### src/rtl/clk_div_param.sv
// Runtime-ratio integer clock divider with glitch-free bypass; changes apply only at period boundaries.
// Optional: define CLK_DIV_ODD_DUTY50_EN to get 50% duty on odd ratios through a falling-edge flop.
module clk_div_param #(
    parameter int RATIO_W = 8
) (
    input  logic               i_ref_clk,
    input  logic               i_rst_n,
    input  logic               i_clk_en,
    input  logic [RATIO_W-1:0] i_div_ratio,
    output logic               o_div_clk,
    output logic               o_div_active,
    output logic               o_ratio_upd
);

    // state  | meaning
    // BYPASS | o_div_clk follows i_ref_clk; waiting for enable with ratio >= 2
    // RUN    | o_div_clk driven by div_q; inputs sampled only at period boundary
    typedef enum logic {
        BYPASS = 1'b0,
        RUN    = 1'b1
    } state_t;

    state_t             state_q, state_d;
    logic [RATIO_W-1:0] ratio_q, ratio_d;
    logic [RATIO_W-1:0] cnt_q, cnt_d;
    logic [RATIO_W-1:0] cnt_inc, half, last;
    logic               div_q, div_d;
    logic               upd_q, upd_d;
    logic               req;
    logic               sel;
    logic               div_out;

    assign req     = i_clk_en && (i_div_ratio >= RATIO_W'(2));
    assign half    = ratio_q >> 1;
    assign last    = ratio_q - RATIO_W'(1);
    assign cnt_inc = cnt_q + RATIO_W'(1);
    assign sel     = (state_q == RUN);

    always_ff @(posedge i_ref_clk or negedge i_rst_n) begin
        if (!i_rst_n) begin
            state_q <= BYPASS;
            ratio_q <= '0;
            cnt_q   <= '0;
            div_q   <= 1'b0;
            upd_q   <= 1'b0;
        end else begin
            state_q <= state_d;
            ratio_q <= ratio_d;
            cnt_q   <= cnt_d;
            div_q   <= div_d;
            upd_q   <= upd_d;
        end
    end

    always_comb begin
        state_d = state_q;
        ratio_d = ratio_q;
        cnt_d   = cnt_q;
        div_d   = div_q;
        upd_d   = 1'b0;
        case (state_q)
            BYPASS: begin
                // Entry edge lands with i_ref_clk high and div_q going high: no glitch at the mux.
                if (req) begin
                    state_d = RUN;
                    ratio_d = i_div_ratio;
                    cnt_d   = '0;
                    div_d   = 1'b1;
                    upd_d   = 1'b1;
                end
            end
            RUN: begin
                if (cnt_q != last) begin
                    cnt_d = cnt_inc;
                    div_d = (cnt_inc < half);
                end else if (req) begin
                    cnt_d   = '0;
                    div_d   = 1'b1;
                    ratio_d = i_div_ratio;
                    upd_d   = (i_div_ratio != ratio_q);
                end else begin
                    state_d = BYPASS;
                    div_d   = 1'b0;
                    cnt_d   = '0;
                end
            end
            default: begin
                state_d = BYPASS;
            end
        endcase
    end

`ifdef CLK_DIV_ODD_DUTY50_EN
    logic div_n;

    // Half-cycle stretch of the high phase for odd ratios.
    always_ff @(negedge i_ref_clk or negedge i_rst_n) begin
        if (!i_rst_n) begin
            div_n <= 1'b0;
        end else begin
            div_n <= div_q;
        end
    end

    assign div_out = ratio_q[0] ? (div_q | div_n) : div_q;
`else
    assign div_out = div_q;
`endif

    assign o_div_clk    = sel ? div_out : i_ref_clk;
    assign o_div_active = sel;
    assign o_ratio_upd  = upd_q;

endmodule

### config.mk
export PLATFORM = ihp-sg13g2
export DESIGN_NAME = clk_div_param
export DESIGN_NICKNAME = d
export VERILOG_FILES = /design/src/rtl/clk_div_param.sv
export SDC_FILE = /design/constraint.sdc
export NUM_CORES = 1
export LEC_CHECK = 0
export BUFFER_PORTS_ARGS = -buffer_cell sg13g2_buf_1
export CAP_MARGIN = 10
export CELL_PAD_IN_SITES_DETAIL_PLACEMENT = 0
export CELL_PAD_IN_SITES_GLOBAL_PLACEMENT = 1
export CORE_UTILIZATION = 42
export CTS_BUF_LIST = sg13g2_buf_4 sg13g2_buf_8 sg13g2_buf_16
export DETAILED_ROUTE_END_ITERATION = 8
export GPL_TIMING_DRIVEN = 0
export MAX_ROUTING_LAYER = Metal4
export PLACE_DENSITY_LB_ADDON = 0.1
export SETUP_SLACK_MARGIN = 0.05
export SLEW_MARGIN = 10
export SYNTH_ARGS = -nofsm -noshare
export SYNTH_HDL_FRONTEND = slang
export SYNTH_SLANG_ARGS = --single-unit
### constraint.sdc
create_clock -name i_ref_clk -period 1.6 [get_ports i_ref_clk]
set_clock_uncertainty 0.15 [all_clocks]
set_input_delay 0.48 -clock i_ref_clk [delete_from_list [all_inputs] [get_ports i_ref_clk]]
set_output_delay 0.48 -clock i_ref_clk [all_outputs]
set_load 0.005 [all_outputs]
==> impl_results.md <==
* Synth Instances at between 150 and 200
* DIE AREA at 0.0131 sq mm
* Fin crit share at 1.10
* Yosys top cell area share at 0.353
* Core area at ~0.0060 sq mm
* Area grow syn2layout at 28.9%
* Row count at 20
* Clock Pin Slew Worst Setup and Hold Paths at roughly 0.04 ns
* CTS tree: built
* CP top delay family: simple AND/OR/NAND/NOR gates
* Crit. End Element: flop
* Initial antenna violation count at 0
* Final-report hold violation count at 0
* Layout cell share with drive strength beyond 1 at 0.193
* Worst-skew pair later-pin latency at approximately 0.27 ns
* PwrDens at about 750 mW/mm^2
* Leakage power at 182 nW
* FF/Latch Area at 934 sq um
* Metal4 wire len at 249 um
* Final worst slack at -0.166 ns
* Highest clock rate at 566 MHz
* Area of the multi-input gates at 0.00158 sq mm
* Setup-violating endpoint count in the final report at 20
* Antenna-violating nets left at 0
* Routed len/inst at about 25 um
* Crit-path max cell delay at roughly 0.20 ns
* Seq pwr share at 0.407
* HP Class: reg2reg
* Metal2 wire length at ~3.3 mm
* Via count at 1525
* Slew Limit Fails at 0
* Buf+Inv Stages, Crit Path at 5
* Power Total at about 2.5 mW
* Most common cell in the netlist: nand2_1
* Failing checks: negative setup slack
* CP Data Required Time at around 1.6 ns
* Slew margin rel. at 0.845
* Setup TNS at -2.26 ns
* Design Area, Final at 0.00340 sq mm
* CP most frequent cell: buf_8
* Most frequent cells after synthesis: 22 x nand2_1, 19 x dfrbpq_1, 18 x o21ai_1
* Combinational fraction of design power at 0.464
* Vias in the first global route at roughly 1500
* Remaining Overflow, GRT at 0
* Iter 0 DRT Violations at 193
* Port-buffer cells at 13
* Primary FF master, synth: dfrbpq_1
* Flop2flop setup slack at -0.17 ns
* Hold Buf Count CTS at 0
* Sw Ratio at 0.316
* Crit-path cells: buf_8, buf_16, nor4_2, nand3b_1, mux2_1, or4_1, buf_8, buf_16, a21oi_2, buf_8, mux2_1
* Final core utilization at 0.572
* Clock share of power at 0.129
* Placer Congestion at around 0.56
* Max-fanout violation count at 0
* Critical path type: reg2reg
* Number of max-cap violations at 0
* CP max-delay cell: or4_1
* YS warnings at 1
* Status: complete, but fails checks
* Seq/Total Area, Yosys at 0.353
* Fin crit period at between 1.5 and 2 ns
* Area after DPL at 0.00284 sq mm
* Detailed Place HPWL at 4.22 mm
* Psw at 0.805 mW
* Area contributors post-synth: dfrbpq_1 35%, mux2_1 6.9%, o21ai_1 6.2%
* Worst VDD drop at slightly below 5 mV
* Syn_area_per_cell at 14.3 sq um
* Startpoint Class: flop
* All-layer global routing usage at 0.0933
* Largest net degree at the start of global routing at 9
* Pint at ~1.7 mW
* Place WS at -0.502 ns
* Seq cells post-synth at 19
* Synthesized net count at 196
* TAP cells at 0
* Cell area after synthesis at roughly 0.0026 sq mm
* Die Span X at approximately 110 um
* Nets@finish at between 200 and 250
* # DRC at 0
* Via density at about 6.5
* Antenna diodes at 0
* Count of cell types in the netlist at 30
* First-pass GRT wire length at around 9.3 mm
* RSZ-0062 raised after global routing: true
* Die Y at ~110 um
* Worst Path Arrival at roughly 1.8 ns
* Drt total wl at around 5.9 mm
* Metal3 Routed Length at about 2.4 mm
* Starting Density at 0.444
* Worst-Margin Slew at approximately 0.39 ns
* First-pass DRT Iterations at 4
* Post-synth top area cell: dfrbpq_1
* Worst-path fanout max at 7
* Top-level I/O count at 14
* Fillers at 340
cell type report:
class,instances,share of cell area
sequential,19,0.275
buffer,11,0.0474
clock buffer,8,0.0352
timing repair buffer,40,0.164
inverter,9,0.0144
clock inverter,1,0.00160
multi-input combinational,145,0.463
layer usage:
layer,track usage,up-vias,part of all wire
Metal1,-,771,-
Metal2,0.185,715,0.56
Metal3,0.0947,39,0.40
Metal4,0,0,0.042
Metal5,-,-,0
flip-flops by register name, summed over array words and instances, names as in the netlist:
name,count
cnt_q,8
o_ratio_upd,1
ratio_q,8
o_div_active,1
div_out,1
cells in the final DEF (no fill, tap or decap), types with 2 or more instances in the layout:
master / instances
buf_1: 26
nand2_1: 19
o21ai_1: 18
dfrbpq_1: 17
nand3_1: 13
buf_4: 11
buf_8: 10
mux2_1: 10
xor2_1: 10
inv_1: 10
buf_2: 8
nand4_1: 7
nor2_1: 7
a21o_1: 7
nor3_1: 6
nor2b_1: 6
nor4_1: 5
a21oi_1: 5
and2_1: 5
xnor2_1: 4
a221oi_1: 4
buf_16: 4
nand2b_1: 3
nand2_2: 3
nor4_2: 2
a21oi_2: 2
dfrbpq_2: 2
worst min-delay path: stages, from the launching register on:
cell,delay [ns]
dfrbpq_1,0.22
nand4_1,0.06
nand3_1,0.06
timing repair:
item | in CTS | in global routing
setup buffers | 8 | 7
gates resized for setup | 30 | 26
pin swaps | 5 | 11
setup endpoints to repair | 20 | 20
power groups by stage:
stage / clock network [mW] / logic [mW] / registers, mW
3_5_place_dp: 0.00885 / 0.914 / 1.04
2_1_floorplan: 0.00573 / 0.723 / 0.994
6_report: 0.328 / 1.18 / 1.04
5_1_grt: 0.359 / 1.28 / 1.06
4_1_cts: 0.305 / 1.03 / 1.03
3_3_place_gp: 0.00888 / 0.864 / 1.03
worst paths after layout:
path,startpoint,to,cells after the start
setup / recovery,ratio_q[2],ratio_q[5],11
hold / removal,cnt_q[7],cnt_q[7],2
setup reg to reg,ratio_q[2],ratio_q[5],11
hold reg to reg,cnt_q[7],cnt_q[7],2
max in group asynchronous,i_rst_n,o_ratio_upd,3
min in group asynchronous,i_rst_n,ratio_q[3],2
stage by stage:
stage                     cells  hold slack (ns)
final                       233            0.225
after global routing        233            0.243
after CTS                   228            0.224
after detailed placement    212            0.210
after global placement      198            0.201
after floorplan             185            0.159
kinds of logic after synthesis:
family,after synthesis,synth area share
and+or+nand+nor,84,0.289
AOI/OAI and AO/OA,37,0.148
DFF,19,0.353
muxes,10,0.0687
buffers and inverters,21,0.0653
xor gates and xnor gates,14,0.0770
(Power assumes the default switching activity.)
